The PDK used here is IHP SG13G2 with a modified .lib file: the timing, capacitance and power values were changed, while the .lef, .gds and wire RC files are unchanged. All results below are for the modified .lib, and differ from what the original PDK gives.

File: src/rtl/spi_master_shifter.sv
// SPI mode-0 master serial engine: pops words from a FWFT TX FIFO, shifts them
// out MSB-first on mosi, samples miso and pushes the received word to the RX FIFO.
module spi_master_shifter #(
  parameter int WIDTH   = 8,
  parameter int CLK_DIV = 4
) (
  input  logic             clk,
  input  logic             rst,
  input  logic             enable,
  input  logic [WIDTH-1:0] tx_data,
  input  logic             tx_empty,
  output logic             tx_pop,
  output logic [WIDTH-1:0] rx_data,
  input  logic             rx_full,
  output logic             rx_push,
  output logic             busy,
  output logic             sclk,
  output logic             mosi,
  input  logic             miso,
  output logic             cs_n
);

  localparam int DIV_W = (CLK_DIV > 1) ? $clog2(CLK_DIV) : 1;
  localparam int CNT_W = $clog2(WIDTH + 1);
  localparam logic [DIV_W-1:0] DIV_LAST = DIV_W'(CLK_DIV - 1);
  localparam logic [CNT_W-1:0] CNT_LAST = CNT_W'(WIDTH);

  typedef enum logic [2:0] {IDLE, LOW, HIGH, PUSH, WAIT_RX, CS_HOLD} state_t;

  state_t           state;
  logic [DIV_W-1:0] div;
  logic [CNT_W-1:0] bit_cnt;
  logic [WIDTH-1:0] tx_sr;
  logic [WIDTH-1:0] rx_sr;
  logic             div_done;
  logic             start;

  assign div_done = (div == DIV_LAST);
  assign start    = enable && !tx_empty;
  assign busy     = (state != IDLE);

  always_ff @(posedge clk or posedge rst) begin
    if (rst) begin
      state   <= IDLE;
      div     <= '0;
      bit_cnt <= '0;
      tx_sr   <= '0;
      rx_sr   <= '0;
      rx_data <= '0;
      tx_pop  <= 1'b0;
      rx_push <= 1'b0;
      sclk    <= 1'b0;
      mosi    <= 1'b0;
      cs_n    <= 1'b1;
    end else begin
      tx_pop  <= 1'b0;
      rx_push <= 1'b0;
      case (state)
        IDLE: begin
          sclk    <= 1'b0;
          cs_n    <= 1'b1;
          div     <= '0;
          bit_cnt <= '0;
          if (start) begin
            tx_pop <= 1'b1;
            tx_sr  <= tx_data;
            mosi   <= tx_data[WIDTH-1];
            cs_n   <= 1'b0;
            state  <= LOW;
          end
        end
        LOW: begin
          if (div_done) begin
            div     <= '0;
            sclk    <= 1'b1;
            rx_sr   <= {rx_sr[WIDTH-2:0], miso};
            bit_cnt <= bit_cnt + CNT_W'(1);
            state   <= HIGH;
          end else begin
            div <= div + DIV_W'(1);
          end
        end
        HIGH: begin
          if (div_done) begin
            div  <= '0;
            sclk <= 1'b0;
            if (bit_cnt == CNT_LAST) begin
              bit_cnt <= '0;
              state   <= PUSH;
            end else begin
              tx_sr <= tx_sr << 1;
              mosi  <= tx_sr[WIDTH-2];
              state <= LOW;
            end
          end else begin
            div <= div + DIV_W'(1);
          end
        end
        // Push waits out a full RX FIFO; sclk is already low so the bus just stalls.
        PUSH, WAIT_RX: begin
          if (!rx_full) begin
            rx_push <= 1'b1;
            rx_data <= rx_sr;
            if (start) begin
              tx_pop <= 1'b1;
              tx_sr  <= tx_data;
              mosi   <= tx_data[WIDTH-1];
              state  <= LOW;
            end else begin
              state <= CS_HOLD;
            end
          end else begin
            state <= WAIT_RX;
          end
        end
        CS_HOLD: begin
          if (div_done) begin
            div   <= '0;
            cs_n  <= 1'b1;
            state <= IDLE;
          end else begin
            div <= div + DIV_W'(1);
          end
        end
        default: state <= IDLE;
      endcase
    end
  end

endmodule

File: config.mk
export PLATFORM = ihp-sg13g2
export DESIGN_NAME = spi_master_shifter
export DESIGN_NICKNAME = d
export VERILOG_FILES = /design/src/rtl/spi_master_shifter.sv
export SDC_FILE = /design/constraint.sdc
export NUM_CORES = 1
export LEC_CHECK = 0
export ABC_CLOCK_PERIOD_IN_PS = 2200
export BUFFER_PORTS_ARGS = -buffer_cell sg13g2_buf_2
export CAP_MARGIN = 10
export CORE_UTILIZATION = 50
export DETAILED_ROUTE_END_ITERATION = 10
export LIB_FILES = /design/modified/sg13g2_stdcell_typ_1p20V_25C.lib
export PLACE_DENSITY = 0.76
export SETUP_SLACK_MARGIN = 0.02
export SLEW_MARGIN = 40
export SYNTH_ARGS = -nofsm -noshare
export SYNTH_HDL_FRONTEND = slang
export SYNTH_SLANG_ARGS = --single-unit
File: constraint.sdc
create_clock -name clk -period 2.2 [get_ports clk]
set_clock_uncertainty 0.15 [all_clocks]
set_input_delay 0.44 -clock clk [delete_from_list [all_inputs] [get_ports clk]]
set_output_delay 0.44 -clock clk [all_outputs]
set_load 0.01 [all_outputs]
File: ihp-sg13g2_excerpts/config.mk
# Excerpt of ihp-sg13g2/config.mk
# The design's config.mk overrides what is set with ?=.
export DONT_USE_CELLS += \
sg13g2_lgcp_1 \
sg13g2_sighold \
sg13g2_slgcp_1 \
sg13g2_dfrbp_2
export CORE_MARGIN ?= 17.5
export PLACE_DENSITY ?= 0.65
export MIN_ROUTING_LAYER    ?= Metal2
export MAX_ROUTING_LAYER    ?= Metal5
File: ihp-sg13g2_excerpts/tech.lef
# Excerpt of ihp-sg13g2/lef/sg13g2_tech.lef
LAYER Metal2
  TYPE ROUTING ;
  DIRECTION VERTICAL ;
  PITCH 0.48 ;
  WIDTH 0.20 ;
END Metal2
LAYER Metal3
  TYPE ROUTING ;
  DIRECTION HORIZONTAL ;
  PITCH 0.42 ;
  WIDTH 0.20 ;
END Metal3
LAYER Metal4
  TYPE ROUTING ;
  DIRECTION VERTICAL ;
  PITCH 0.48 ;
  WIDTH 0.20 ;
END Metal4
LAYER Metal5
  TYPE ROUTING ;
  DIRECTION HORIZONTAL ;
  PITCH 0.42 ;
  WIDTH 0.20 ;
END Metal5
# Excerpt of ihp-sg13g2/lef/sg13g2_stdcell.lef
SITE CoreSite
  CLASS CORE ;
  SIZE 0.48 BY 3.78 ;
END CoreSite
File: ihp-sg13g2_excerpts/setRC.tcl
# Excerpt of ihp-sg13g2/setRC.tcl
# Resistance in kohm and capacitance in pF, per um of wire. Final timing uses extracted values instead.
set_layer_rc -layer Metal2 -resistance 2.53519E-03 -capacitance 1.69121E-04
set_layer_rc -layer Metal3 -resistance 1.54329E-03 -capacitance 1.82832E-04
set_layer_rc -layer Metal4 -resistance 6.31424E-04 -capacitance 1.66454E-04
set_layer_rc -layer Metal5 -resistance 6.84051E-04 -capacitance 8.57431E-05
set_wire_rc -signal -resistance 2.07259E-03 -capacitance 1.73072E-04
set_wire_rc -clock -resistance 2.48603E-03 -capacitance 1.44812E-04
File: ihp-sg13g2_excerpts/modified/cells.lib
/* Modified .lib (not the original IHP SG13G2 values) */
/* An excerpt, not the whole library; the values are the modified ones that the flow read. It holds,
   for a selection of cell families, the type with the most total area after synthesis of run 1.
   Some cells of the worst setup path after synthesis of run 1 are included. Some of that path's
   arcs have their delay table, with only the index points near the path's slews and loads. Of an
   arc's conditions, only those that set its delay on the path are kept. The other tables are
   samples, cut to their first index points. Everything else is left out. */
/* /design/modified/sg13g2_stdcell_typ_1p20V_25C.lib (modified) */
library (sg13g2_stdcell_typ_1p20V_25C) {
  delay_model : table_lookup;
  capacitive_load_unit (1,pf);
  leakage_power_unit : "1pW";
  time_unit : "1ns";
  voltage_unit : "1V";
  input_threshold_pct_fall : 50;
  input_threshold_pct_rise : 50;
  nom_voltage : 1.2;
  output_threshold_pct_fall : 50;
  output_threshold_pct_rise : 50;
  slew_lower_threshold_pct_fall : 20;
  slew_lower_threshold_pct_rise : 20;
  slew_upper_threshold_pct_fall : 80;
  slew_upper_threshold_pct_rise : 80;
  power_lut_template (POWER_7x7ds1) {
    variable_1 : input_transition_time;
    variable_2 : total_output_net_capacitance;
  }
  lu_table_template (TIMING_DELAY_7x7ds1) {
    variable_1 : input_net_transition;
    variable_2 : total_output_net_capacitance;
  }
  power_lut_template (passive_POWER_7x1ds1) {
    variable_1 : input_transition_time;
  }
  cell (sg13g2_a21oi_1) {
    area : 9.072;
    cell_leakage_power : 225.52;
    pin (Y) {
      direction : "output";
      function : "!((A1*A2)+B1)";
      max_capacitance : 0.3;
    }
    pin (A1) {
      direction : "input";
      capacitance : 0.00382768;
      rise_capacitance : 0.00379212;
      fall_capacitance : 0.00386324;
    }
    pin (A2) {
      direction : "input";
      capacitance : 0.00387285;
      rise_capacitance : 0.00393169;
      fall_capacitance : 0.00381401;
    }
    pin (B1) {
      direction : "input";
      capacitance : 0.00365543;
      rise_capacitance : 0.00374498;
      fall_capacitance : 0.00356589;
    }
  }
  cell (sg13g2_a22oi_1) {
    area : 10.8486;
    pin (Y) {
      direction : "output";
      function : "!((A1*A2)+(B1*B2))";
      max_capacitance : 0.3;
      timing () {
        related_pin : "A2";
        timing_sense : negative_unate;
        timing_type : combinational;
        when : "(A1 * B1)";
        cell_fall (TIMING_DELAY_7x7ds1) {
          index_1 ("0.0966, 0.174, 0.3294");
          index_2 ("0.001, 0.0234, 0.039");
          values ( \
            "0.0746425, 0.17165, 0.233025", \
            "0.0941537, 0.202677, 0.266297", \
            "0.122034, 0.253986, 0.324874" \
          );
        }
      }
    }
    pin (A1) {
      direction : "input";
      capacitance : 0.00394158;
      rise_capacitance : 0.00391232;
      fall_capacitance : 0.00397085;
    }
    pin (A2) {
      direction : "input";
      capacitance : 0.00393153;
      rise_capacitance : 0.00399677;
      fall_capacitance : 0.0038663;
    }
    pin (B1) {
      direction : "input";
      capacitance : 0.00385809;
      rise_capacitance : 0.00403231;
      fall_capacitance : 0.00368389;
    }
    pin (B2) {
      direction : "input";
      capacitance : 0.00382955;
      rise_capacitance : 0.00391006;
      fall_capacitance : 0.00374904;
    }
  }
  cell (sg13g2_and2_1) {
    area : 9.072;
    cell_leakage_power : 134.858;
    pin (X) {
      direction : "output";
      function : "(A*B)";
      max_capacitance : 0.3;
      timing () {
        related_pin : "A";
        timing_sense : positive_unate;
        timing_type : combinational;
        cell_rise (TIMING_DELAY_7x7ds1) {
          index_1 ("0.0186, 0.0966");
          index_2 ("0.001, 0.0234");
          values ( \
            "0.0987833, 0.201272", \
            "0.146746, 0.250685" \
          );
        }
      }
    }
    pin (A) {
      direction : "input";
      capacitance : 0.00300022;
      rise_capacitance : 0.00300236;
      fall_capacitance : 0.00299807;
    }
    pin (B) {
      direction : "input";
      capacitance : 0.00299262;
      rise_capacitance : 0.00305561;
      fall_capacitance : 0.00292963;
    }
  }
  cell (sg13g2_buf_8) {
    area : 23.5872;
    cell_leakage_power : 1191.43;
    pin (X) {
      direction : "output";
      function : "A";
      max_capacitance : 2.4;
      timing () {
        related_pin : "A";
        timing_sense : positive_unate;
        timing_type : combinational;
        cell_rise (TIMING_DELAY_7x7ds1) {
          index_1 ("0.0186, 0.0966");
          index_2 ("0.001, 0.1872");
          values ( \
            "0.0726315, 0.167324", \
            "0.121782, 0.218004" \
          );
        }
      }
    }
    pin (A) {
      direction : "input";
      capacitance : 0.0087371;
      rise_capacitance : 0.00888303;
      fall_capacitance : 0.00859117;
    }
  }
  cell (sg13g2_dfrbpq_1) {
    area : 48.9888;
    cell_leakage_power : 872.982;
    pin (Q) {
      direction : "output";
      function : "IQ";
      max_capacitance : 0.3;
      timing () {
        related_pin : "CLK";
        timing_sense : non_unate;
        timing_type : rising_edge;
        cell_rise (TIMING_DELAY_7x7ds1) {
          index_1 ("0.0186, 0.0966, 0.174");
          index_2 ("0.001, 0.0234");
          values ( \
            "0.203206, 0.288023", \
            "0.252048, 0.337613", \
            "0.285418, 0.370825" \
          );
        }
      }
    }
    pin (CLK) {
      direction : "input";
      capacitance : 0.00373907;
      rise_capacitance : 0.00400862;
      fall_capacitance : 0.00342459;
      internal_power () {
        rise_power (passive_POWER_7x1ds1) {
          index_1 ("0.0186, 0.0966, 0.174");
          values ( \
            "0.0133666, 0.0128992, 0.0129311" \
          );
        }
      }
    }
    pin (D) {
      direction : "input";
      capacitance : 0.00191649;
      rise_capacitance : 0.00190287;
      fall_capacitance : 0.00193012;
    }
    pin (RESET_B) {
      direction : "input";
      capacitance : 0.00686699;
      rise_capacitance : 0.0068804;
      fall_capacitance : 0.00685581;
    }
    ff (IQ,IQN) {
      clear : "RESET_B'";
      clocked_on : "CLK";
      next_state : "D";
    }
  }
  cell (sg13g2_inv_1) {
    area : 5.4432;
    cell_leakage_power : 126.636;
    pin (Y) {
      direction : "output";
      function : "!(A)";
      max_capacitance : 0.3;
      timing () {
        related_pin : "A";
        timing_sense : negative_unate;
        timing_type : combinational;
        cell_rise (TIMING_DELAY_7x7ds1) {
          index_1 ("0.0186, 0.0966, 0.174");
          index_2 ("0.001, 0.0234");
          values ( \
            "0.0238551, 0.0984804", \
            "0.0462067, 0.14776", \
            "0.0573728, 0.186795" \
          );
        }
      }
    }
    pin (A) {
      direction : "input";
      capacitance : 0.0031542;
      rise_capacitance : 0.00321112;
      fall_capacitance : 0.00309728;
    }
  }
  cell (sg13g2_mux2_1) {
    area : 18.144;
    cell_leakage_power : 399.069;
    pin (X) {
      direction : "output";
      function : "(!S*A0)+(S*A1)";
      max_capacitance : 0.3;
      timing () {
        related_pin : "S";
        timing_sense : negative_unate;
        timing_type : combinational;
        when : "(A0 * !A1)";
        cell_fall (TIMING_DELAY_7x7ds1) {
          index_1 ("0.0186, 0.0966");
          index_2 ("0.001, 0.0234, 0.039");
          values ( \
            "0.185733, 0.274277, 0.322687", \
            "0.230469, 0.318916, 0.36749" \
          );
        }
      }
      internal_power () {
        related_pin : "S";
        rise_power (POWER_7x7ds1) {
          index_1 ("0.0186, 0.0966");
          index_2 ("0.001, 0.0234");
          values ( \
            "0.00943984, 0.00983566", \
            "0.00934485, 0.0097206" \
          );
        }
      }
    }
    pin (A0) {
      direction : "input";
      capacitance : 0.00308641;
      rise_capacitance : 0.00313354;
      fall_capacitance : 0.00303927;
    }
    pin (A1) {
      direction : "input";
      capacitance : 0.00320192;
      rise_capacitance : 0.00324886;
      fall_capacitance : 0.00315498;
    }
    pin (S) {
      direction : "input";
      capacitance : 0.00560584;
      rise_capacitance : 0.00565721;
      fall_capacitance : 0.00555447;
    }
  }
  cell (sg13g2_nand2_1) {
    area : 7.2576;
    cell_leakage_power : 82.8705;
    pin (Y) {
      direction : "output";
      function : "!(A*B)";
      max_capacitance : 0.3;
      timing () {
        related_pin : "A";
        timing_sense : negative_unate;
        timing_type : combinational;
        cell_rise (TIMING_DELAY_7x7ds1) {
          index_1 ("0.0186, 0.0966, 0.174");
          index_2 ("0.001, 0.0234");
          values ( \
            "0.0318052, 0.121604", \
            "0.0611878, 0.181318", \
            "0.075851, 0.228631" \
          );
        }
      }
    }
    pin (A) {
      direction : "input";
      capacitance : 0.00274163;
      rise_capacitance : 0.00278126;
      fall_capacitance : 0.00270201;
    }
    pin (B) {
      direction : "input";
      capacitance : 0.00282921;
      rise_capacitance : 0.00294123;
      fall_capacitance : 0.00271719;
    }
  }
  cell (sg13g2_nor2_1) {
    area : 7.2576;
    cell_leakage_power : 80.4358;
    pin (Y) {
      direction : "output";
      function : "!(A+B)";
      max_capacitance : 0.3;
    }
    pin (A) {
      direction : "input";
      capacitance : 0.00310149;
      rise_capacitance : 0.00307242;
      fall_capacitance : 0.00313056;
    }
    pin (B) {
      direction : "input";
      capacitance : 0.00297744;
      rise_capacitance : 0.00305263;
      fall_capacitance : 0.00290225;
    }
  }
  cell (sg13g2_nor3_2) {
    area : 16.3296;
    pin (Y) {
      direction : "output";
      function : "!(A+B+C)";
      max_capacitance : 0.6;
      timing () {
        related_pin : "C";
        timing_sense : negative_unate;
        timing_type : combinational;
        cell_rise (TIMING_DELAY_7x7ds1) {
          index_1 ("0.0186, 0.0966");
          index_2 ("0.001, 0.0468");
          values ( \
            "0.0708358, 0.387895", \
            "0.106377, 0.432744" \
          );
        }
      }
    }
    pin (A) {
      direction : "input";
      capacitance : 0.00587488;
      rise_capacitance : 0.00580779;
      fall_capacitance : 0.00594198;
    }
    pin (B) {
      direction : "input";
      capacitance : 0.00586684;
      rise_capacitance : 0.00586515;
      fall_capacitance : 0.00586851;
    }
    pin (C) {
      direction : "input";
      capacitance : 0.00568329;
      rise_capacitance : 0.00585801;
      fall_capacitance : 0.00550855;
    }
  }
  cell (sg13g2_o21ai_1) {
    area : 9.072;
    cell_leakage_power : 244.415;
    pin (Y) {
      direction : "output";
      function : "!((A1+A2)*B1)";
      max_capacitance : 0.3;
      timing () {
        related_pin : "A1";
        timing_sense : negative_unate;
        timing_type : combinational;
        cell_rise (TIMING_DELAY_7x7ds1) {
          index_1 ("0.0186, 0.0966");
          index_2 ("0.001, 0.0234");
          values ( \
            "0.0795414, 0.266116", \
            "0.113464, 0.304678" \
          );
        }
      }
      internal_power () {
        related_pin : "B1";
        rise_power (POWER_7x7ds1) {
          index_1 ("0.0186, 0.0966");
          index_2 ("0.001, 0.0234");
          values ( \
            "0.00257195, 0.00335189", \
            "0.00233903, 0.00299344" \
          );
        }
      }
    }
    pin (A1) {
      direction : "input";
      capacitance : 0.00310183;
      rise_capacitance : 0.00318705;
      fall_capacitance : 0.00301661;
    }
    pin (A2) {
      direction : "input";
      capacitance : 0.00307335;
      rise_capacitance : 0.00324534;
      fall_capacitance : 0.00290137;
    }
    pin (B1) {
      direction : "input";
      capacitance : 0.00295286;
      rise_capacitance : 0.00303565;
      fall_capacitance : 0.00287007;
    }
  }
  cell (sg13g2_or2_1) {
    area : 9.072;
    cell_leakage_power : 227.492;
    pin (X) {
      direction : "output";
      function : "(A+B)";
      max_capacitance : 0.3;
      timing () {
        related_pin : "A";
        timing_sense : positive_unate;
        timing_type : combinational;
        cell_rise (TIMING_DELAY_7x7ds1) {
          index_1 ("0.0186, 0.0966, 0.174");
          index_2 ("0.001, 0.0234");
          values ( \
            "0.0755314, 0.163937", \
            "0.125331, 0.214438", \
            "0.157446, 0.247718" \
          );
        }
      }
    }
    pin (A) {
      direction : "input";
      capacitance : 0.00237;
      rise_capacitance : 0.00236093;
      fall_capacitance : 0.00237906;
    }
    pin (B) {
      direction : "input";
      capacitance : 0.00220524;
      rise_capacitance : 0.002255;
      fall_capacitance : 0.00215546;
    }
  }
  cell (sg13g2_xnor2_1) {
    area : 14.5152;
    cell_leakage_power : 333.052;
    pin (Y) {
      direction : "output";
      function : "!(A^B)";
      max_capacitance : 0.3;
      timing () {
        related_pin : "A";
        timing_sense : non_unate;
        timing_type : combinational;
        cell_rise (TIMING_DELAY_7x7ds1) {
          index_1 ("0.0186, 0.0966, 0.174");
          index_2 ("0.001, 0.0234, 0.039");
          values ( \
            "0.0875777, 0.300128, 0.444919", \
            "0.13192, 0.351919, 0.497295", \
            "0.159466, 0.396651, 0.543283" \
          );
        }
      }
    }
    pin (A) {
      direction : "input";
      capacitance : 0.00517205;
      rise_capacitance : 0.00520258;
      fall_capacitance : 0.00514151;
    }
    pin (B) {
      direction : "input";
      capacitance : 0.00468125;
      rise_capacitance : 0.00470084;
      fall_capacitance : 0.00466165;
    }
  }
}
(results with the modified .lib)
* After elaboration in Yosys (flattened, before gate mapping) *
Cells that the tools add are included.

cells by class
  multiplexer cells = 34
  eq/ne operators = 14
  reduce and logical (&&, ||, !) cells = 17
  div/mod/pow operators = 0
  add/sub/neg operators = 2
  multipliers = 0
  shifts and indexed selects = 0
  magnitude comparators = 0
  bitwise operators = 1

operator list
  operator               number
  $mux W8                4
  $pmux W8 S3            1
  $mux W3                6
  $pmux W3 S5            1
  $ne A2 B2 Y1 const B   7
  $mux W4                3
  $pmux W4 S3            1
  $reduce_and A4 Y1      3
  $mux W1                11
  $reduce_bool A3 Y1     3
  $eq A3 B2 Y1 const B   2
  $eq A3 B3 Y1 const B   2
  $pmux W1 S3            2
  $reduce_and A2 Y1      3
  $add A4 B1 Y4 const B  1
  $eq A4 B4 Y1 const B   1
  $mux W2                2
  $pmux W1 S2            2
  $pmux W2 S2            1
  $reduce_bool A2 Y1     2
  $eq A3 B1 Y1 const B   1
  $logic_not A3 Y1       1
  $reduce_and A3 Y1      1
  $reduce_or A3 Y1       1
  other kinds (6)        6

word-level totals
  register bits = 38
  logic and storage cells = 79
  latch bits = 0
  input bits = 14
  RAM bits = 0
  ROM bits = 0
  output and inout bits = 14
  memories kept = 0

* Depth between registers and ports, before layout *
Gate-level depths: netlist of run 1.

  depth in word-level cells = 5
  mapped depth = 8
  mapped depth without buffers = 5

* Worst setup path after synthesis of run 1 *
OpenSTA, ideal clock, no wires.

  path type = in2reg
  from = input rx_full
  to = register mosi
  slack = 0.503 ns
  library setup time = 0.164 ns
  cell stages on the path = 7
  data arrival time = 1.382 ns
  path through = nor2_1 a22oi_1 buf_8 nor3_2 a21o_1 buf_8 mux2_1

on the way
  cells in the longest elaborated chain, start to end = 2

ends and longest elaborated chain
  item                                line  text
  from (decl)                         14    input logic rx_full,
  $ne A2 B2 Y1 (no source line)       --
  $reduce_and A4 Y1 (no source line)  --
  to (signal assigned)                67    mosi <= tx_data[WIDTH-1];
  to (signal assigned)                92    mosi <= tx_sr[WIDTH-2];
  to (signal assigned)                107   mosi <= tx_data[WIDTH-1];
  to (decl)                           18    output logic mosi,

Every way passes these cells.
A chain may end at the register's enable or synchronous reset.

* Final worst setup path of run 1 *
  from = register state[1]
  to = register tx_sr[6]

on the way
  cells in the longest elaborated chain, start to end = 4
  elaborated cells on any way between the ends = 11

ends and longest elaborated chain
  item                                                                 line  text
  from (decl)                                                          30    state_t state;
  from (signal assigned)                                               44    state <= IDLE;
  from (signal assigned)                                               69    state <= LOW;
  from (signal assigned)                                               78    state <= HIGH;
  $eq A3 B2 Y1 or $eq A3 B3 Y1 (tied branches)                         58    case (state)
  $reduce_or A2 Y1                                                     58
  $ne A2 B2 Y1 (no source line) or $reduce_bool A3 Y1 (tied branches)  --
  $reduce_and A4 Y1 (no source line)                                   --
  to (signal assigned)                                                 66    tx_sr <= tx_data;
  to (signal assigned)                                                 91    tx_sr <= tx_sr << 1;
  to (signal assigned)                                                 106   tx_sr <= tx_data;
  to (decl)                                                            33    logic [WIDTH-1:0] tx_sr;

Several ways; a longest one is shown, not always the timed one.

* The excerpt's cells in the synthesized netlist of run 1 *
cells by type
  library cell      number  area of all instances (um^2)
  dfrbpq_1          37      1,812.6
  mux2_1            30      544.3
  o21ai_1           19      172.4
  nand2_1           12      87.1
  nor2_1            11      79.8
  buf_8             3       70.8
  a21oi_1           7       63.5
  inv_1             8       43.5
  and2_1            4       36.3
  a22oi_1           2       21.7
  nor3_2            1       16.3
  xnor2_1           1       14.5
  or2_1             1       9.1
  other types (13)  23      292.1
  all cells         159     3,264.0

* Cell delays on the worst setup path before layout of run 1 *
OpenSTA, ideal clock, no wires.

start of the path
  path type = in2reg
  arrival at the input port = 0.4400 ns

arcs
  library cell  timing arc  transitions   input transition (ns)  load capacitance (pF)  cell delay (ns)  arrival at the output (ns)
  nor2_1        B -> Y      fall -> rise  0.0000                 0.0109                 0.1337           0.5737
  a22oi_1       A2 -> Y     rise -> fall  0.1750                 0.0086                 0.1312           0.7049
  buf_8         A -> X      fall -> fall  0.0880                 0.0530                 0.1491           0.8540
  nor3_2        C -> Y      fall -> rise  0.0483                 0.0034                 0.1014           0.9554
  a21o_1        B1 -> X     rise -> rise  0.1027                 0.0089                 0.1069           1.0623
  buf_8         A -> X      rise -> rise  0.0511                 0.0428                 0.1146           1.1769
  mux2_1        S -> X      rise -> fall  0.0467                 0.0019                 0.2055           1.3824

at the end point
  data arrival time = 1.3824 ns
  data required time = 1.8856 ns
  slack = 0.5032 ns

(results with the modified .lib)
==> results of run 1 <==
-- path summary, 6_finish.rpt --
| path | start | depth (start not counted) | endpoint |
|---|---|---|---|
| worst min-delay path | tx_data[0] | 3 | tx_sr[0] |
| min in group asynchronous | rst | 3 | mosi |
| worst max-delay path | state[1] | 6 | tx_sr[6] |
| max in group asynchronous | rst | 3 | bit_cnt[0] |
| worst max register to register | state[1] | 6 | tx_sr[6] |
| worst min register to register | tx_sr[0] | 2 | tx_sr[0] |
-- sequential cells by signal, indices dropped and copies added (netlist names) --
signal	cells
rx_data	8
tx_pop	1
tx_sr	7
state	3
rx_push	1
rx_sr	8
cs_n	1
bit_cnt	4
mosi	1
div	2
sclk	1
-- final cells by class --
| cell class | count | share of cell area [%] |
|---|---|---|
| clock buffer | 12 | 4.771 |
| timing repair buffer | 41 | 9.493 |
| multi-input combinational | 107 | 34.89 |
| sequential | 37 | 49.65 |
| inverter | 8 | 1.193 |
-- cell usage after synthesis (all sizes together) --
| cell | n | area share (%) |
|---|---|---|
| o21ai | 19 | 5.3 |
| a21o | 1 | 0.39 |
| nand2b | 6 | 2.0 |
| inv | 8 | 1.3 |
| nand3 | 2 | 0.56 |
| a21oi | 7 | 1.9 |
| xnor2 | 1 | 0.44 |
| nand2 | 13 | 3.0 |
| a221oi | 3 | 1.3 |
| nor2 | 13 | 3.1 |
| a22oi | 2 | 0.66 |
| dfrbpq | 37 | 56 |
| nor3 | 3 | 1.1 |
| nor2b | 1 | 0.28 |
| or2 | 1 | 0.28 |
| mux2 | 30 | 17 |
| and2 | 4 | 1.1 |
| nor4 | 1 | 0.67 |
| buf | 7 | 4.3 |
-- stage by stage --
step	instance area [µm²]	util (%)	hold WS [ns]	total power (µW)	cells
finish	3651	57.37	0.2090	1486	205
detailed placement	3469	54.52	0.2351	1130	193
floorplan	3264	-	0.2057	1117	159
CTS	3643	57.26	0.2008	1491	205
global placement	3469	54.52	0.2324	1129	193
global route	3651	57.37	0.1863	1518	205
-- power groups by stage --
stage                     Clock, µW  Combinational (µW)  Sequential, µW
final                           374                32.9            1080
after detailed placement          0                33.1            1100
after floorplan                   0                19.0            1100
after global routing            404                35.9            1080
after global placement            0                31.8            1100
after CTS                       379                33.2            1080
-- logic make-up (layout without fill, tap and decap cells) --
family	Yosys count	after routing	share of synthesized area [%]
xor+xnor	1	1	0.4447
buf+inv	15	61	5.670
simple gates	44	44	12.06
compound gates	32	32	9.614
flops	37	37	55.53
mux	30	30	16.68
-- layer usage --
layer / track usage (%) / share of wire (%) / wire length (µm) / vias up
Metal5: 0 / 0 / 0 / -
Metal2: 14.23 / 57 / 2724 / 538
Metal1: - / - / - / 673
Metal3: 7.833 / 42 / 2022 / 12
Metal4: 0 / 0.71 / 34 / 0
-- critical path: stages (launching register included) --
cell and delay [ns]:
dfrbpq_1 0.35, buf_1 0.26, and2_1 0.23, a22oi_1 0.15
nor3_2 0.15, a21o_1 0.24, mux2_1 0.29
-- placed cells by master (no fill, tap or decap), drive strengths merged --
cell | Yosys | final
mux2 | 30 | 30
a21oi | 7 | 7
nor2b | 1 | 1
or2 | 1 | 1
a221oi | 3 | 3
and2 | 4 | 4
nand3 | 2 | 2
dfrbpq | 37 | 37
nor4 | 1 | 1
inv | 8 | 8
a22oi | 2 | 2
o21ai | 19 | 19
nor3 | 3 | 3
xnor2 | 1 | 1
nor2 | 13 | 13
a21o | 1 | 1
buf | 7 | 53
nand2b | 6 | 6
nand2 | 13 | 13
==> flow_summary.toml, run 1 <==
[finish]
diodes = 0
regArea_um2 = 1813
areaGrowthSynthToFinish_pct = 11.84
layout-drive-gt1-share_pct = 22.93
multi_input_area_um2 = 1274
fillers = 331
final_nets = 218

[power_and_ir_drop]
p_int_uw = 1288
p_switching_uw = 197.9
swShare_pct = 13.31
p_seq_share_pct = 72.6
leakagePower_uw = 0.3607
p_comb_share_pct = 2.2
power_per_cell_area_nw_per_um2 = 407.1
ir_drop_mv = 1.731
p_clk_share_pct = 25.2

[cts]
clock_latency_ns = 0.31
tritoncts = "built"
htreeDepth = 3
cts_made_buffers = 9
cts_sinks = 37
clockRootBuffer = "buf_4"
hold_buffers = 0
ctsResizeCount = 0
clkTransAtPathRegs_ns = 0.06
post_cts.repair.setup_buffers = 0
clockBufferDepth = 2

[place]
place_congestion = 0.5036
io_buffers = 27
hpwl_mm = 3.701
pre_cts_ws_ns = 0.2695

[grt]
antenna_found_initial = 0
grt_max_degree = 9
gr-total-overflow = 0
grt_pass1_wl_mm = 7.934
first_global_vias = 1295
grt_usage_pct = 5.302

[sta]
hold_viol_final = 0
fin_ws_ns = 0.2180
worst_pin_slew_ns = 0.3801
grt_setup_unrepaired = "no"
relSlewSlack_pct = 84.84
setup_viol = 0
final.min_clock_period_ns = 1.982
finalSetupTns_ns = 0
fin_crit_sh_pct = 90.09
max_freq_ghz = 0.5045
drv_fanout = 0
drv_slew = 0

[synth]
ys_ff_latch = 37
avgSynthCellArea_um2 = 20.53
yosys_warnings = 1
syn-num-nets = 173
synthCells = 159
syn-cell-area_um2 = 3264
yosysSeqAreaShare_pct = 55.53
ys_types = 26

[floorplan]
std_cell_rows = 21
num_io_pins = 28
coreArea_um2 = 6363
start_util_pct = 51.30
die_w_um = 115.8
die_y_um = 115.8
die_area_um2 = 13410
taps = 0

[worst_setup_path]
cp_max_fo = 8
r2r_slack_ns = 0.22
worstSetupStartpointType = "flip-flop"
critPathCaptureType = "flip-flop"
required_ns = 2.20
crit_arrival_ns = 1.99
crit_type = "flip-flop to flip-flop"

[detailed_routing]
ant_nets = 0
routed_wl_mm = 4.781
wl_per_cell_um = 23.32
drc = 0
first_iter_violations = 89
vias = 1223
first_pass_iters = 4
vias_per_cell = 5.966

[min_path]
hp-class = "input port to flip-flop"

[run]
maxCapViolCount = 0

[status]
status = "completed"
(Power assumes the default switching activity.)
==> run 2: changes to the inputs <==
Settings changed: SETUP_SLACK_MARGIN 0.02 to 0.5.
(results with the modified .lib)
==> run 2 against run 1 <==
Clock-buffer cell count is the same; via count rose by 11%; die area did not move; design area grew 5.8%; utilization grew 3.3 points.
==> flow_summary.toml, run 2 (synthesis gave the netlist of run 1 again) <==
[cts]
clockRootBuffer = "buf_4"
cts_sinks = 37
tritoncts = "built"
clock_latency_ns = 0.31
clkTransAtPathRegs_ns = 0.06
htreeDepth = 3
clockBufferDepth = 2
cts_made_buffers = 9
hold_buffers = 0

[finish]
final_nets = 237
final_cell_mix = "34 x dfrbpq_1, 30 x mux2_1, 30 x buf_2"
diodes = 0
layout-drive-gt1-share_pct = 27.68
final_common_cell = "dfrbpq_1"
areaGrowthSynthToFinish_pct = 18.29
fillers = 319
largestRegisters = "rx_data x8, rx_sr x8, tx_sr x7"

[worst_setup_path]
crit_type = "flip-flop to output pin"
startpoint = "state[0]"
r2r_start = "state[2]"
required_ns = 1.61
cp_max_fo = 7
max_stage_delay_ns = 0.27
crit_arrival_ns = 1.10
path_cells = "buf_4 > nor3_2 > inv_2 > buf_2"
crit_slowest_cell = "dfrbpq_2"
worstSetupStartpointType = "flip-flop"
critPathCaptureType = "output pin"
rr_worst_depth = 6

[detailed_routing]
first_iter_violations = 132
routed_wl_mm = 5.226
first_pass_iters = 4
drc = 0
vias_per_cell = 6.067
vias = 1359
ant_nets = 0
wl_per_cell_um = 23.33

[floorplan]
die_area_um2 = 13410
taps = 0
num_io_pins = 28
start_util_pct = 51.30
coreArea_um2 = 6363
die_w_um = 115.8
die_y_um = 115.8
std_cell_rows = 21

[sta]
grt_setup_unrepaired = "yes"
fin_crit_sh_pct = 77.03
drv_slew = 0
worst_pin_slew_ns = 0.3780
final.min_clock_period_ns = 1.695
max_freq_ghz = 0.5901
drv_fanout = 0
finalSetupTns_ns = 0
hold_viol_final = 0
relSlewSlack_pct = 84.93
setup_viol = 0

[grt]
antenna_found_initial = 0
first_global_vias = 1344
grt_max_degree = 9
gr-total-overflow = 0
grt_usage_pct = 5.535
grt_pass1_wl_mm = 8.287

[status]
status = "completed"

[place]
place_congestion = 0.5213
hpwl_mm = 3.723
io_buffers = 27

[run]
maxCapViolCount = 0

[min_path]
hp-class = "input port to flip-flop"
hold_depth = 3
min_from = "tx_data[0]"

[power_and_ir_drop]
leakagePower_uw = 0.3367
ir_drop_mv = 1.399
p_total_uw = 1492
power_per_cell_area_nw_per_um2 = 386.5
-- run 2: cell types whose count changed in the layout (fill, tap and decap cells not counted), moves of 2 or more --
cell,previous run,this run
buf_1,14,25
inv_1,8,6
dfrbpq_2,0,3
dfrbpq_1,37,34
buf_4,12,15
inv_2,0,2
buf_2,27,30
buf_8,0,2
-- run 2: report_power, final --
| part | switching (µW) | internal [µW] |
|---|---|---|
| clock network | 183 | 196 |
| logic | 18.0 | 15.2 |
| registers | 2.61 | 1080 |
-- run 2: what timing repair did --
action                                  CTS  global route
gates cloned                              0             0
endpoints found under the setup margin   28            20
resized for setup                        12             5
pin swaps                                 2             6
setup buffers                             3            17
-- run 2: final cells by class --
class / instances / area (µm²) / area share [%]
Inverter: 8 / 47.17 / 1.222
Timing Repair Buffer: 60 / 544.3 / 14.10
Clock buffer: 12 / 174.2 / 4.511
Sequential cell: 37 / 1818 / 47.09
Multi-Input combinational cell: 107 / 1277 / 33.08
-- run 2: path summary, 6_finish.rpt --
path	endpoint	slack, ns
min in group asynchronous	rx_sr[6]	0.51
setup / recovery	busy	0.51
hold reg to reg	div[1]	0.26
hold / removal	tx_sr[0]	0.21
max in group asynchronous	bit_cnt[1]	1.14
setup reg to reg	tx_sr[6]	0.55
-- run 2: metrics by stage --
stage,cells,util (%),hold slack [ns],setup slack (ns),instance area [µm²]
after CTS,207,58.40,0.2017,0.4649,3716
after detailed placement,192,54.49,0.2359,0.2801,3467
after global routing,224,60.68,0.1829,0.4253,3861
after floorplan,159,-,0.2057,0.5032,3266
final,224,60.68,0.2078,0.5053,3861
after global placement,192,54.49,0.2256,0.3811,3467
-- run 2: routing by layer --
layer / up-vias / wire [µm] / GRT usage, % / share of wire (%)
Metal5: - / 0 / 0 / 0
Metal4: 0 / 281 / 0.03512 / 5.4
Metal3: 41 / 2156 / 8.198 / 41
Metal2: 607 / 2787 / 14.79 / 53
Metal1: 711 / - / - / -
-- run 2: worst max-delay path, delay by kind of cell (launching register included) --
| family | cells | cell delay, ns |
|---|---|---|
| flops | 1 | 0.27 |
| buf+inv | 3 | 0.33 |
| simple gates | 1 | 0.20 |
==> run 3: changes to the inputs <==
Settings changed: ABC_CLOCK_PERIOD_IN_PS 2200 to 1600.
Clock period 2.2 ns to 1.6 ns, I/O delays scaled along.
(results with the modified .lib)
==> run 3 against run 2 <==
Largest cell class unchanged; register-to-register slack got worse by 0.58 ns; global-route usage up 1.1 points; the flow now finishes with violations (setup timing); largest power group unchanged; critical path type is now flip-flop to flip-flop; cell count increased by 21%.
==> flow_summary.toml, run 3 (synthesis gave the netlist of run 1 again) <==
[floorplan]
taps = 0
die_area_um2 = 13410
std_cell_rows = 21
die_y_um = 115.8
die_w_um = 115.8
coreArea_um2 = 6363
num_io_pins = 28
start_util_pct = 51.30

[status]
violations = "setup timing"
status = "finished, violations left"

[power_and_ir_drop]
leakagePower_uw = 0.2906
power_per_cell_area_nw_per_um2 = 472.0
ir_drop_mv = 3.533

[grt]
antenna_found_initial = 0
grt_pass1_wl_mm = 9.957
first_global_vias = 1568
grt_max_degree = 9
grt_usage_pct = 6.679
gr-total-overflow = 0

[place]
place_congestion = 0.5106
hpwl_mm = 4.384
io_buffers = 27

[cts]
clock_latency_ns = 0.32
clockBufferDepth = 2
cts_sinks = 37
tritoncts = "built"
cts_made_buffers = 9
clkTransAtPathRegs_ns = 0.06
clockRootBuffer = "buf_4"
htreeDepth = 3

[detailed_routing]
vias = 1582
ant_nets = 0
first_iter_violations = 136
routed_wl_mm = 6.562
drc = 0
wl_per_cell_um = 24.21
vias_per_cell = 5.838
first_pass_iters = 4

[sta]
final.min_clock_period_ns = 1.630
max_freq_ghz = 0.6136
relSlewSlack_pct = 85.64
worst_pin_slew_ns = 0.3600
drv_fanout = 0
grt_setup_unrepaired = "yes"
drv_slew = 0
hold_ws_ns = 0.08560
fin_ws_ns = -0.02977
finalSetupTns_ns = -0.1405
hold_viol_final = 0
setup_viol = 13
fin_crit_sh_pct = 101.9

[min_path]
hp-class = "input port to flip-flop"

[finish]
final_cell_mix = "61 x buf_1, 33 x buf_2, 30 x mux2_1"
fillers = 284
final_common_cell = "buf_1"
layout-drive-gt1-share_pct = 33.58
areaGrowthSynthToFinish_pct = 34.96
final_nets = 281
diodes = 0
final_core_util_pct = 69.23
largestRegisters = "rx_data x8, rx_sr x8, tx_sr x7"

[worst_setup_path]
cp_max_fo = 8
critPathCaptureType = "flip-flop"
worstSetupStartpointType = "flip-flop"
crit_arrival_ns = 1.64
crit_type = "flip-flop to flip-flop"
required_ns = 1.61

[run]
maxCapViolCount = 0
## run 3: worst paths after layout
kind,startpoint,end,slack (ns),cells past startpoint
hold / removal,tx_data[0],tx_sr[0],0.09,3
setup reg to reg,state[1],rx_data[1],-0.03,7
min in group asynchronous,rst,rx_data[7],0.14,2
max in group asynchronous,rst,tx_sr[2],0.68,3
hold reg to reg,tx_sr[0],tx_sr[0],0.27,2
setup / recovery,state[1],rx_data[1],-0.03,7
## run 3: cell type report
class	instances	area [µm²]	area share, %
clock buffers	15	196.0	4.448
inverters	8	54.43	1.236
multi-input cells	107	1315	29.86
flip-flops and latches	37	1831	41.56
repair buffers	104	1009	22.90
## run 3: stage by stage
step | total power (µW) | instance area (µm²) | setup slack, ns | instances
CTS | 2083 | 4206 | 0.04173 | 255
finish | 2079 | 4405 | -0.02977 | 271
global route | 2124 | 4405 | -0.1018 | 271
floorplan | 1536 | 3293 | 0.02417 | 159
detailed placement | 1560 | 3616 | -0.05935 | 208
global placement | 1556 | 3616 | 0.003799 | 208
## run 3: power by group
part	internal (µW)	switching (µW)	total, µW
registers	1480	3.80	1490
logic	23.5	28.0	51.6
clock network	290	250	541
total	1800	282	2080
## run 3: worst max-delay path: stages, from the launching register on
cell and delay [ns]:
dfrbpq_2 0.29, buf_2 0.12, and2_1 0.13, a22oi_1 0.14
buf_1 0.16, buf_2 0.13, buf_8 0.12, mux2_1 0.23
## run 3: repair_timing
action | 4_1_cts | 5_1_grt
setup buffers | 32 | 16
hold buffers | 0 | 0
setup endpoints to repair | 51 | 51
pin swaps | 9 | 13
gates resized for setup | 32 | 13
## run 3: layer usage
| layer | GRT usage (%) | wire length [µm] | vias up |
|---|---|---|---|
| Metal5 | 0 | 0 | - |
| Metal4 | 0.4566 | 346 | 0 |
| Metal2 | 18.69 | 3709 | 710 |
| Metal3 | 8.956 | 2506 | 69 |
| Metal1 | - | - | 803 |
